File: src/rtl/lsu_ctrl.sv
// Load/store controller: aligns, checks and sequences core memory accesses,
// using read-modify-write for sub-word stores against a word-wide memory.
module lsu_ctrl #(
    parameter logic [31:0] MEM_LIMIT = 32'd10240
) (
    input  logic        clk,
    input  logic        rst_n,
    input  logic        req_valid,
    output logic        req_ready,
    input  logic        req_we,
    input  logic [1:0]  req_size,
    input  logic        req_unsigned,
    input  logic [31:0] req_addr,
    input  logic [31:0] req_wdata,
    output logic        resp_valid,
    output logic [31:0] resp_rdata,
    output logic        resp_err,
    output logic        mem_en,
    output logic        mem_r_w,
    output logic [31:0] mem_address,
    output logic [31:0] mem_in,
    input  logic [31:0] mem_out
);

    typedef enum logic [2:0] {IDLE, READ, WAIT, WRITE, RESP} state_t;

    localparam logic [1:0] SZ_BYTE = 2'b00;
    localparam logic [1:0] SZ_HALF = 2'b01;
    localparam logic [1:0] SZ_WORD = 2'b10;

    state_t      state_q;
    logic        ready_q;
    logic        resp_valid_q;
    logic        mem_en_q;
    logic        mem_r_w_q;
    logic [31:0] mem_address_q;

    logic        we_q;
    logic [1:0]  size_q;
    logic        uns_q;
    logic [1:0]  lane_q;
    logic [15:0] wdata_q;
    logic        err_q;
    // Holds store data for word stores, the merged word for RMW, or the loaded word.
    logic [31:0] word_q;

    logic        req_fault;
    logic [31:0] load_d;
    logic [31:0] rmw_d;
    logic [7:0]  byte_sel;
    logic [15:0] half_sel;

    always_comb begin
        req_fault = 1'b0;
        if (req_size == 2'b11)
            req_fault = 1'b1;
        if (req_size == SZ_HALF && req_addr[0])
            req_fault = 1'b1;
        if (req_size == SZ_WORD && req_addr[1:0] != 2'b00)
            req_fault = 1'b1;
        if (req_addr >= MEM_LIMIT)
            req_fault = 1'b1;
    end

    always_comb begin
        byte_sel = word_q[8*lane_q +: 8];
        half_sel = lane_q[1] ? word_q[31:16] : word_q[15:0];
        load_d   = word_q;
        case (size_q)
            SZ_BYTE: load_d = {{24{~uns_q & byte_sel[7]}}, byte_sel};
            SZ_HALF: load_d = {{16{~uns_q & half_sel[15]}}, half_sel};
            default: load_d = word_q;
        endcase
    end

    always_comb begin
        rmw_d = mem_out;
        case (size_q)
            SZ_BYTE: rmw_d[8*lane_q +: 8] = wdata_q[7:0];
            SZ_HALF: begin
                if (lane_q[1])
                    rmw_d[31:16] = wdata_q;
                else
                    rmw_d[15:0] = wdata_q;
            end
            default: rmw_d = mem_out;
        endcase
    end

    always_ff @(posedge clk or negedge rst_n) begin
        if (!rst_n) begin
            state_q       <= IDLE;
            ready_q       <= 1'b1;
            resp_valid_q  <= 1'b0;
            mem_en_q      <= 1'b0;
            mem_r_w_q     <= 1'b0;
            mem_address_q <= '0;
            we_q          <= 1'b0;
            size_q        <= '0;
            uns_q         <= 1'b0;
            lane_q        <= '0;
            wdata_q       <= '0;
            err_q         <= 1'b0;
            word_q        <= '0;
        end else begin
            resp_valid_q <= 1'b0;
            mem_en_q     <= 1'b0;
            mem_r_w_q    <= 1'b0;
            case (state_q)
                IDLE: begin
                    if (req_valid && ready_q) begin
                        ready_q       <= 1'b0;
                        we_q          <= req_we;
                        size_q        <= req_size;
                        uns_q         <= req_unsigned;
                        lane_q        <= req_addr[1:0];
                        wdata_q       <= req_wdata[15:0];
                        word_q        <= req_wdata;
                        err_q         <= req_fault;
                        mem_address_q <= {req_addr[31:2], 2'b00};
                        if (req_fault) begin
                            state_q      <= RESP;
                            resp_valid_q <= 1'b1;
                        end else if (req_we && req_size == SZ_WORD) begin
                            state_q   <= WRITE;
                            mem_en_q  <= 1'b1;
                            mem_r_w_q <= 1'b1;
                        end else begin
                            state_q  <= READ;
                            mem_en_q <= 1'b1;
                        end
                    end
                end
                READ: state_q <= WAIT;
                WAIT: begin
                    // Memory data is only valid this cycle; capture it (merged for stores).
                    word_q <= we_q ? rmw_d : mem_out;
                    if (we_q) begin
                        state_q   <= WRITE;
                        mem_en_q  <= 1'b1;
                        mem_r_w_q <= 1'b1;
                    end else begin
                        state_q      <= RESP;
                        resp_valid_q <= 1'b1;
                    end
                end
                WRITE: begin
                    state_q      <= RESP;
                    resp_valid_q <= 1'b1;
                end
                RESP: begin
                    state_q <= IDLE;
                    ready_q <= 1'b1;
                end
                default: begin
                    state_q <= IDLE;
                    ready_q <= 1'b1;
                end
            endcase
        end
    end

    assign req_ready   = ready_q;
    assign resp_valid  = resp_valid_q;
    assign resp_err    = (state_q == RESP) && err_q;
    assign resp_rdata  = (state_q == RESP && !we_q && !err_q) ? load_d : '0;
    assign mem_en      = mem_en_q;
    assign mem_r_w     = mem_r_w_q;
    assign mem_address = mem_address_q;
    assign mem_in      = (state_q == WRITE) ? word_q : '0;

endmodule

File: config.mk
export PLATFORM = ihp-sg13g2
export DESIGN_NAME = lsu_ctrl
export DESIGN_NICKNAME = d
export VERILOG_FILES = /design/src/rtl/lsu_ctrl.sv
export SDC_FILE = /design/constraint.sdc
export NUM_CORES = 1
export LEC_CHECK = 0
export BUFFER_PORTS_ARGS = -buffer_cell sg13g2_buf_2
export CAP_MARGIN = 25
export CORE_ASPECT_RATIO = 1.2
export CORE_MARGIN = 22
export CORE_UTILIZATION = 44
export DETAILED_ROUTE_END_ITERATION = 8
export MAX_ROUTING_LAYER = Metal4
export PLACE_DENSITY = 0.71
export SYNTH_ARGS = -nofsm -noshare
export SYNTH_HDL_FRONTEND = slang
export SYNTH_SLANG_ARGS = --single-unit
File: constraint.sdc
create_clock -name clk -period 1.5 [get_ports clk]
set_input_delay 0.15 -clock clk [delete_from_list [all_inputs] [get_ports clk]]
set_output_delay 0.15 -clock clk [all_outputs]
set_load 0.01 [all_outputs]
# Yosys cells after proc, flatten, opt, wreduce, memory -nomap -nowiden
# Index checks and enable logic that the tools add are counted.
dict set report word_totals {
  register_bits 92
  output_inout_bits 101
  elab_cells 82
}
dict set report op_classes {
  addsub 1
  magnitude_cmp 1
  eq_ne 9
  n_shift 3
  mux 34
  n_bitwise 4
  reduce_logical 17
}
# cell n
set op_table {}
lappend op_table {{$pmux W32 S2} 3}
lappend op_table {{$mux W32} 4}
lappend op_table {{$mux W16} 3}
lappend op_table {{$neg A5 Y34} 1}
lappend op_table {{$shift A8 B34 Y32 const A} 1}
lappend op_table {{$shiftx A8 B34 Y32} 1}
lappend op_table {{$bwmux W32} 1}
lappend op_table {{$ge A32 B14 Y1 const B} 1}
lappend op_table {{$shiftx A32 B6 Y8} 1}
lappend op_table {{$mux W1} 14}
lappend op_table {{$pmux W3 S4} 1}
lappend op_table {{$mux W3} 3}
lappend op_table {{$logic_and A1 B1 Y1} 7}
lappend op_table {{$eq A3 B2 Y1 const B} 2}
lappend op_table {{$pmux W1 S2} 3}
lappend op_table {{$reduce_and A2 Y1} 3}
lappend op_table {{$eq A2 B1 Y1 const B} 2}
lappend op_table {{$eq A2 B2 Y1 const B} 2}
lappend op_table {{$reduce_bool A2 Y1} 2}
lappend op_table {{$eq A3 B1 Y1 const B} 1}
lappend op_table {{$eq A3 B3 Y1 const B} 1}
lappend op_table {{$logic_not A3 Y1} 1}
lappend op_table {{$pmux W1 S3} 1}
lappend op_table {{$reduce_or A3 Y1} 1}
lappend op_table {{6 further kinds} 9}

# Depth between registers and ports, before layout
# Gate-level depths: netlist (run 1).
dict set report depth {
  ltp_word 8
  depth_mapped 9
}

# Worst setup path after synthesis (run 1)
# No wires, ideal clock.
dict set report synth_path {
  kind {reg2out}
  startpoint {register lane_q[0]}
  endpoint {output port resp_rdata[20]}
  t_arrival_ns 0.970
  t_required_ns 1.350
  slack_ns 0.380
  stages_incl_launch_ff 8
  n_path_buf 2
  cell_sequence {dfrbpq_1 > mux4_1 > nor2b_1 > a21oi_1 > or4_1 > buf_2 > buf_2 > nand2_1}
}
dict set report synth_between {
  elab_chain_len 4
}
# element line_no
set synth_rtl {}
lappend synth_rtl {{start, declared} 41} ;# logic [1:0] lane_q;
lappend synth_rtl {{start signal, assigned} 116} ;# lane_q <= req_addr[1:0];
lappend synth_rtl {{$shiftx A32 B6 Y8} 66} ;# byte_sel = word_q[8*lane_q +: 8];
lappend synth_rtl {{$and A1 B1 Y1} 70} ;# SZ_BYTE: load_d = {{24{~uns_q & byte_sel[7]}}, byte_sel};
lappend synth_rtl {{$pmux W32 S2} 69} ;# case (size_q)
lappend synth_rtl {{$mux W32} 166} ;# assign resp_rdata = (state_q == RESP && !we_q && !err_q) ? load_d : '0;
lappend synth_rtl {{end, declared} 16} ;# output logic [31:0] resp_rdata,
# No other way between the ends.

# Final worst setup path (run 1)
dict set report layout_path {
  startpoint {register lane_q[0]}
  endpoint {output port resp_rdata[31]}
}
# The elaborated chain is that of the path after synthesis.

==> flow_summary_export.csv, run 1 <==
group,metric,value,unit
detailed_routing,drt_first_iter_violations,376,
detailed_routing,firstDrtPassIters,5,
clock_network,tritoncts,"done",
die,io_pins,204,
critical_path,critical_path_peak_fanout,8,
outcome,failed_checks,"fanout limit, setup timing",
clock_network,clk_path_buf_depth,2,
placement,io_buffers,201,
layout,seq_area,0.004527,mm2
clock_network,clk_latency,0.29,ns
die,core_area,0.02141,mm2
placement,hpwl,23240,um
logic_synthesis,ys_seq_elements,92,
critical_path,cp_cell_sequence,"mux4_1 -> nor2b_1 -> a21oi_1 -> or4_1 -> buf_8 -> nand2_1 -> buf_2",
die,std_cell_rows,42,
layout,fillers,1109,
timing,fmax,657.6,MHz
clock_network,htree_levels,4,
pwr,power_density,868.2,mW/mm2
logic_synthesis,synth_area_leaders,"dfrbpq_1 47%, mux2_1 9.6%, a22oi_1 4.8%",
critical_path,slowest_stage,"or4_1",
critical_path,crit_type,"reg2out",
run,cap_violations,0,
pwr,ir_worst_vdd,24350,uV
timing,layout_setup_ws,-0.02080,ns
hold_path,min_path_type,"in2reg",
clock_network,clk_pin_slew,0.03,ns
critical_path,cp_slowest_stage_delay,0.28,ns
timing,drv_fanout,1,
critical_path,end_kind,"output pin",
timing,worst_pin_slew,0.3985,ns
detailed_routing,wl_per_cell,32.94,um
clock_network,hold_buffers,0,
global_routing,grt_pass1_wl,40580,um
global_routing,grt_max_degree,17,
layout,syn2layout_area_growth,32.11,%
critical_path,cp_top_family,"simple AND/OR/NAND/NOR gates",
outcome,status,"finished, violations left",
die,nWellTaps,0,
timing,setup_viol,15,
timing,hold_violations,0,
critical_path,worst-path-buf-inv,2,
clock_network,cts_sinks,92,
die,fp.dieW,179.4,um
placement,post_dp_cell_area,0.01161,mm2
placement,gp_congestion,0.7852,
critical_path,arrival,1.37,ns
detailed_routing,viasPerCell,6.422,
die,die_y,206.4,um
timing,fin_crit,1.521,ns
global_routing,antenna_found_initial,0,
layout,num_antenna_cells,0,
logic_synthesis,synth_warnings,1,
detailed_routing,postRouteAntennaNets,0,
detailed_routing,drt-total-wl,28170,um
clock_network,cts-root-buf,"buf_8",
logic_synthesis,ys_types,35,
layout,multi_input_area,0.004474,mm2
logic_synthesis,synth_area_leader_cell,"dfrbpq_1",
critical_path,crit_required,1.35,ns
die,initial_core_util,45.18,%
detailed_routing,num_vias,5491,
timing,final_max_slew_viol_count,0,
die,die_area,0.03703,mm2
layout,nets,956,
pwr,power,11.10,mW
logic_synthesis,synth_top_cell_area_share,46.59,%
pwr,leakagePower,643.5,nW
logic_synthesis,seq_area_frac_synth,46.59,%
layout,drive_gt1_share,33.10,%
logic_synthesis,avgSynthCellArea,16.57,um2
timing,rsz0062_at_grt,"true",
clock_network,cts_buffers,17,
timing,finClkSkew,0.004623,ns
logic_synthesis,synthesis.instances,584,
global_routing,grt_pass1_vias,5521,
global_routing,grtUsageTotal,13.84,%
logic_synthesis,syn_area,0.009674,mm2
detailed_routing,drc,0,
timing,slew_headroom,84.11,%
timing,finalCritPeriodShare,101.4,%
global_routing,gr-total-overflow,0,
layout,fin_area,0.01278,mm2
critical_path,worstSetupStartpointType,"flop",
-- layer usage --
metal	up-vias	wire length, um	GRT usage (%)
Metal5	-	0	-
Metal4	0	1953	0.8224
Metal3	257	12600	15.60
Metal2	2552	13620	24.61
Metal1	2682	-	-
-- logic make-up after synthesis --
logic type      count (synthesis)  synth area share (%)
buf+inv                        85                 7.503
compound gates                147                 16.72
simple gates                  207                 19.15
other cells                     1               0.07503
flops                          92                 46.59
mux                            52                 9.960
-- placed cells by master (no fill, tap or decap), types with 3 or more instances in the layout --
master      n
nand4_1     4
nand2_2    10
dfrbpq_2   11
a21oi_1    38
nor3_1      9
buf_1      80
nor2b_1    11
buf_16     16
nand3_1    22
nor4_1      7
mux2_1     51
nand2_1    39
inv_1      35
a21o_1      6
or3_1       5
nor2_2      4
dfrbpq_1   81
buf_2     203
o21ai_1    26
a22oi_1    43
a21oi_2     9
nand2b_1   21
and2_1     34
nor2_1     27
a221oi_1   25
buf_4       3
buf_8      15
-- per-stage QoR --
stage / instances / worst slack, ns / util (%) / TNS [ns] / hold WS [ns]
after floorplan: 585 / 0.3796 / - / 0 / 0.2470
after global placement: 814 / 0.1879 / 54.23 / 0 / 0.3078
after detailed placement: 814 / 0.1326 / 54.23 / 0 / 0.3100
after CTS: 842 / 0.002768 / 58.24 / 0 / 0.01348
after global routing: 855 / -0.07818 / 59.68 / -1.052 / 0.01586
final: 855 / -0.02080 / 59.68 / -0.1907 / 0.03432
-- cell usage after synthesis --
cell / number
dfrbpq_1: 92
mux2_1: 51
nand2_1: 49
a22oi_1: 43
a21oi_1: 38
and2_1: 36
inv_1: 32
nor2_1: 27
o21ai_1: 26
a221oi_1: 25
buf_1: 24
nand3_1: 22
nand2b_1: 21
buf_2: 15
nor2b_1: 11
a21oi_2: 9
nor3_1: 9
buf_4: 7
nor4_1: 7
a21o_1: 6
buf_8: 5
or3_1: 5
nand4_1: 4
nor2_2: 4
and3_1: 2
inv_4: 2
nand2b_2: 2
nor2b_2: 2
nor4_2: 2
mux4_1: 1
nand3b_1: 1
nor3_2: 1
or2_1: 1
or4_1: 1
tielo: 1
-- state kept, by name (all words and copies together), names as in the netlist --
register,cells
word_q,32
state_q,3
wdata_q,16
err_q,1
req_ready,1
mem_r_w,1
size_q,2
mem_address,30
lane_q,2
we_q,1
resp_valid,1
uns_q,1
mem_en,1
-- where the power goes --
group	total (mW)	internal [mW]	switching, mW
logic	3.07	1.55	1.53
registers	5.71	4.88	0.824
clock network	2.32	1.60	0.714
-- worst min-delay path, stage by stage --
cell and delay (ns):
buf_2 0.06, nand2_1 0.03, a22oi_1 0.05
-- final timing paths --
kind,from,endpoint,slack (ns),cells after the start
max,lane_q[0],resp_rdata[31],-0.02,7
min,mem_out[24],word_q[24],0.03,3
max reg2reg,state_q[1],word_q[11],0.20,5
min reg2reg,mem_address[14],mem_address[14],0.32,1
max in group asynchronous,rst_n,word_q[26],0.91,3
min in group asynchronous,rst_n,wdata_q[7],0.19,2
-- layout make-up --
cell class,instances,share of cell area (%)
sequential,92,35.42
multi-input combinational,406,35.01
timing repair buffer,300,21.88
clock buffer,17,5.863
inverter,34,1.547
clock inverter,4,0.1704
tie,2,0.1136
-- repair_timing --
item	4_1_cts	5_1_grt
setup buffers	7	15
endpoints found under the setup margin	51	54
pin swaps	2	3
resized for setup	14	35
Note: power is estimated with default switching activity, not from simulation.
==> run 2, diff against run 1 <==
--- a/config.mk
+++ b/config.mk
@@ -13,6 +13,7 @@
 export DETAILED_ROUTE_END_ITERATION = 8
 export MAX_ROUTING_LAYER = Metal4
 export PLACE_DENSITY = 0.71
+export RECOVER_POWER = 100
 export SYNTH_ARGS = -nofsm -noshare
 export SYNTH_HDL_FRONTEND = slang
 export SYNTH_SLANG_ARGS = --single-unit
==> run 2 against run 1 <==
  * The flow still finishes with violations (fanout limit, setup timing)
  * First-iteration DRC count shrank 4.0%
  * Maximum frequency is essentially flat
  * Final area shrank 0.72%
  * Routed wire length grew 0.16%
  * Sequential share of layout area grew 0.26 points
  * Clock power is essentially flat
  * Cell count is the same
==> flow_summary_export.csv, run 2 (synthesis results as in run 1) <==
group,metric,value,unit
detailed_routing,wl_metal2,13630,um
outcome,status,"finished, violations left",
clock_network,hold_buffers,0,
pwr,ir_worst_vdd,24270,uV
timing,hold_violations,0,
die,fp.dieW,179.4,um
layout,seq_area,0.004527,mm2
die,die_y,206.4,um
die,nWellTaps,0,
detailed_routing,highest_layer,"Metal4",
timing,hold_ws,0.03338,ns
layout,layout_commonest_cell,"buf_2",
layout,drive_gt1_share,28.54,%
timing,slew_headroom,83.91,%
layout,nets,956,
clock_network,cts-root-buf,"buf_8",
detailed_routing,drt_first_iter_violations,361,
placement,io_buffers,201,
clock_network,cts_buffers,17,
pwr,leakagePower,643.2,nW
detailed_routing,viasPerCell,6.480,
timing,finClkSkew,0.005279,ns
detailed_routing,postRouteAntennaNets,0,
run,cap_violations,0,
detailed_routing,wl_metal4,1896,um
global_routing,grt_max_degree,17,
clock_network,cts_sinks,92,
detailed_routing,drc,0,
layout,syn2layout_area_growth,31.15,%
timing,worst_pin_slew,0.4034,ns
global_routing,grt_pass1_wl,40580,um
timing,layout_setup_ws,-0.02196,ns
clock_network,tritoncts,"done",
global_routing,grt_pass1_vias,5521,
detailed_routing,num_vias,5540,
placement,gp_congestion,0.7852,
critical_path,crit_type,"reg2out",
layout,largest_register,"word_q",
detailed_routing,wl_per_cell,32.99,um
clock_network,htree_levels,4,
detailed_routing,drt-total-wl,28210,um
pwr,power_density,866.2,mW/mm2
timing,final_max_slew_viol_count,0,
pwr,power,10.99,mW
layout,fillers,1134,
die,io_pins,204,
clock_network,clk_pin_slew,0.03,ns
outcome,failed_checks,"fanout limit, setup timing",
global_routing,antenna_found_initial,0,
timing,fmax,657.0,MHz
timing,finalCritPeriodShare,101.5,%
critical_path,end_kind,"output pin",
critical_path,cp_slowest_stage_delay,0.28,ns
timing,rsz0062_at_grt,"true",
die,core_area,0.02141,mm2
die,std_cell_rows,42,
die,die_area,0.03703,mm2
critical_path,cp_top_family,"simple AND/OR/NAND/NOR gates",
detailed_routing,wl_metal3,12680,um
critical_path,crit_required,1.35,ns
critical_path,slowest_stage,"or4_1",
critical_path,worstSetupStartpointType,"flop",
critical_path,critical_path_peak_fanout,8,
layout,multi_input_area,0.004471,mm2
timing,setup_viol,15,
global_routing,grtUsageTotal,13.84,%
global_routing,gr-total-overflow,0,
clock_network,clk_path_buf_depth,2,
critical_path,cp_cell_sequence,"mux4_1 -> nor2b_1 -> a21oi_1 -> or4_1 -> buf_8 -> nand2_1 -> buf_2",
timing,drv_fanout,1,
clock_network,clk_latency,0.29,ns
detailed_routing,firstDrtPassIters,5,
hold_path,min_path_type,"in2reg",
critical_path,arrival,1.37,ns
placement,place_ws,0.1326,ns
layout,mostFrequentLayoutCells,"167 x buf_2, 118 x buf_1, 81 x dfrbpq_1, 51 x mux2_1, 43 x a22oi_1",
critical_path,worst-path-buf-inv,2,
die,initial_core_util,45.18,%
timing,fin_crit,1.522,ns
placement,hpwl,23240,um
layout,largest_register_ffs,32,
layout,num_antenna_cells,0,
run 2: cell types whose count changed in the layout (fill, tap and decap cells not counted):
cell    change
buf_1      +38
buf_2      -36
buf_4       -1
buf_8       -1
nor2_1      +1
nor2_2      -1
run 2: worst register-to-register path, stage by stage, from the launching register on:
cell	delay (ns)
dfrbpq_2	0.21
nor2b_2	0.13
buf_2	0.14
nor4_2	0.05
buf_2	0.13
buf_1	0.16
nor2b_1	0.13
a21oi_2	0.05
a221oi_1	0.15
run 2: per-layer routing:
metal | GRT usage [%] | vias to the layer above
Metal5 | - | -
Metal2 | 24.61 | 2590
Metal4 | 0.8224 | 0
Metal3 | 15.60 | 267
Metal1 | - | 2683
run 2: layout make-up:
class,count,area share (%)
Tie cell,2,0.1144
Timing Repair Buffer,300,21.34
Clock buffer,17,5.906
Sequential cell,92,35.68
Inverter,34,1.559
Clock inverter,4,0.1716
Multi-Input combinational cell,406,35.24
run 2: worst paths after layout:
check / from / to / slack, ns / depth (start not counted)
hold / removal: mem_out[24] / word_q[24] / 0.03 / 3
setup / recovery: lane_q[0] / resp_rdata[31] / -0.02 / 7
setup reg to reg: lane_q[0] / word_q[16] / 0.21 / 8
max in group asynchronous: rst_n / word_q[26] / 0.87 / 3
min in group asynchronous: rst_n / mem_address[12] / 0.28 / 2
hold reg to reg: mem_address[2] / mem_address[2] / 0.31 / 1
run 2: report_power, final:
part	switching (mW)	internal, mW
Combinational	1.53	1.44
Clock	0.713	1.60
Sequential	0.820	4.88
Total	3.06	7.93
run 2: metrics by stage:
stage	instance area [um2]	setup TNS (ns)	utilization [%]	instances
after floorplan	9682	0	-	585
after global placement	11610	0	54.23	814
after detailed placement	11610	0	54.23	814
after CTS	12470	0	58.24	842
after global routing	12690	-1.050	59.25	855
final	12690	-0.2049	59.25	855
run 2: what timing repair did:
action / 4_1_cts / 5_1_grt
pin swaps: 2 / 3
setup buffers: 7 / 15
resized for setup: 14 / 35
setup endpoints to repair: 51 / 54
==> run 3, diff against run 2 <==
--- a/config.mk
+++ b/config.mk
@@ -5,14 +5,13 @@
 export SDC_FILE = /design/constraint.sdc
 export NUM_CORES = 1
 export LEC_CHECK = 0
-export BUFFER_PORTS_ARGS = -buffer_cell sg13g2_buf_2
 export CAP_MARGIN = 25
 export CORE_ASPECT_RATIO = 1.2
 export CORE_MARGIN = 22
-export CORE_UTILIZATION = 44
+export CORE_UTILIZATION = 25
 export DETAILED_ROUTE_END_ITERATION = 8
+export DONT_BUFFER_PORTS = 1
 export MAX_ROUTING_LAYER = Metal4
-export PLACE_DENSITY = 0.71
 export RECOVER_POWER = 100
 export SYNTH_ARGS = -nofsm -noshare
 export SYNTH_HDL_FRONTEND = slang
==> run 3 against run 2 <==
  * The run ends with hold timing, fanout limit unresolved
  * Sequential share of layout area rose by 2.0 points
  * Maximum frequency increased by 3.9%
  * Largest power group unchanged
  * Global-route usage shrank 4.2 points
  * Clock skew rose by 0.0015 ns
  * Power is 0.62% lower
  * Flip-flop and latch count did not move
  * Utilization fell by 28 points
  * Via count decreased by 10%
  * Cell count down 17%
  * First-iteration DRC count is 6.9% lower
  * Routed wire length grew 11%
==> flow_summary_export.csv, run 3 (synthesis results as in run 1) <==
group,metric,value,unit
run,cap_violations,0,
critical_path,cp_slowest_stage_delay,0.24,ns
clock_network,cts_sinks,92,
outcome,failed_checks,"hold timing, fanout limit",
layout,nets,810,
global_routing,antenna_found_initial,0,
detailed_routing,wl_per_cell,44.04,um
layout,drive_gt1_share,14.25,%
layout,layout_commonest_cell,"dfrbpq_1",
global_routing,grtUsageTotal,9.605,%
global_routing,gr-total-overflow,0,
clock_network,clk_latency,0.30,ns
critical_path,worst-path-buf-inv,2,
pwr,comb_power_share,24.6,%
die,core_area,0.03790,mm2
timing,slew_headroom,87.47,%
layout,num_antenna_cells,0,
timing,worst_pin_slew,0.3141,ns
die,initial_core_util,25.53,%
critical_path,crit_type,"reg2out",
clock_network,cts_buffers,17,
pwr,p_int,7.837,mW
placement,io_buffers,0,
die,std_cell_rows,56,
pwr,power_density,911.3,mW/mm2
detailed_routing,drt_first_iter_violations,336,
pwr,swShare,28.23,%
timing,rsz0062_at_grt,"true",
timing,setup_viol,0,
pwr,ir_worst_vdd,9809,uV
layout,mostFrequentLayoutCells,"86 x dfrbpq_1, 66 x dlygate4sd3_1, 63 x buf_1, 51 x mux2_1, 43 x a22oi_1",
critical_path,cp_cell_sequence,"nor2_2 -> nand4_1 -> buf_1 -> or4_1 -> buf_8 -> nand2_2",
critical_path,crit_required,1.35,ns
layout,largest_register,"word_q",
critical_path,end_kind,"output pin",
detailed_routing,postRouteAntennaNets,0,
layout,largest_register_ffs,32,
placement,gp_congestion,0.7666,
timing,layout_setup_ws,0.03462,ns
timing,drv_fanout,1,
placement,hpwl,24170,um
clock_network,clk_path_buf_depth,2,
timing,fmax,682.4,MHz
timing,final_max_slew_viol_count,0,
die,io_pins,204,
pwr,leakagePower,1706,nW
pwr,pwr-share-clk,21.8,%
clock_network,cts-root-buf,"buf_8",
placement,place_ws,0.1789,ns
layout,syn2layout_area_growth,23.89,%
die,die_area,0.05802,mm2
timing,fin_crit,1.465,ns
pwr,pwr-share-seq,53.6,%
global_routing,grt_pass1_vias,4897,
detailed_routing,num_vias,4984,
detailed_routing,drc,0,
clock_network,htree_levels,4,
pwr,p_sw,3.084,mW
critical_path,critical_path_peak_fanout,8,
outcome,status,"finished, violations left",
die,nWellTaps,0,
detailed_routing,firstDrtPassIters,5,
die,fp.dieW,223.6,um
detailed_routing,drt-total-wl,31220,um
critical_path,slowest_stage,"or4_1",
hold_path,min_path_type,"in2async",
clock_network,tritoncts,"done",
pwr,power,10.92,mW
critical_path,worstSetupStartpointType,"flop",
critical_path,arrival,1.32,ns
clock_network,clk_pin_slew,0.03,ns
detailed_routing,viasPerCell,7.030,
critical_path,regToRegStartpoint,"state_q[0]",
critical_path,crit_path_start,"state_q[1]",
global_routing,grt_max_degree,80,
die,die_y,259.5,um
critical_path,cp_top_family,"simple AND/OR/NAND/NOR gates",
timing,hold_ws,-0.02945,ns
timing,hold_violations,48,
global_routing,grt_pass1_wl,42750,um
timing,finalCritPeriodShare,97.69,%
timing,finClkSkew,0.006749,ns
run 3: metrics by stage:
step	setup TNS, ns	utilization [%]	cells	cell area [um2]	hold slack [ns]
global route	-0.7107	31.63	709	11990	0.01369
detailed placement	0	25.74	601	9754	0.2641
global placement	0	25.74	601	9754	0.2600
floorplan	0	-	585	9682	0.2470
CTS	0	30.84	695	11690	0.002404
finish	0	31.63	709	11990	-0.02945
run 3: final timing paths:
path	depth (start not counted)	slack (ns)	endpoint
worst max-delay path	6	0.03	resp_rdata[27]
worst min-delay path	0	-0.03	mem_address[16]
worst max register to register	6	0.06	mem_address[18]
worst min register to register	1	0.32	req_ready
max in group asynchronous	3	0.64	mem_address[30]
min in group clk	2	0.02	word_q[8]
run 3: final cells by class:
cell class,instances,area (um2)
clock inverter,4,21.77
timing repair buffer,154,1940
multi-input combinational,406,4547
tie,2,14.52
sequential,92,4518
fill,2471,25910
clock buffer,17,749.3
inverter,34,196.0
run 3: timing repair:
action	4_1_cts	5_1_grt
resized for setup	13	42
pin swaps	2	7
hold buffers	64	2
setup buffers	9	12
endpoints found under the hold margin	79	3
endpoints found under the setup margin	28	61
run 3: routing by layer:
metal	routed length [um]	vias up	global-route usage, %
Metal3	14680	178	11.59
Metal1	-	2386	-
Metal2	15290	2420	16.65
Metal5	0	-	-
Metal4	1249	0	0
run 3: power by group through the flow:
stage               combinational, mW  sequential (mW)  clock [mW]
global placement                 2.28             5.89           0
CTS                              2.54             5.88        2.42
floorplan                        2.05             5.38           0
detailed placement               2.33             5.88           0
global route                     2.93             6.00        2.52
finish                           2.69             5.86        2.38
run 3: worst reg2reg max path: stages, from the launching register on:
cell	delay (ns)
dfrbpq_1	0.21
buf_1	0.10
nor2_1	0.18
nand3_1	0.23
buf_1	0.21
buf_1	0.22
mux2_1	0.18
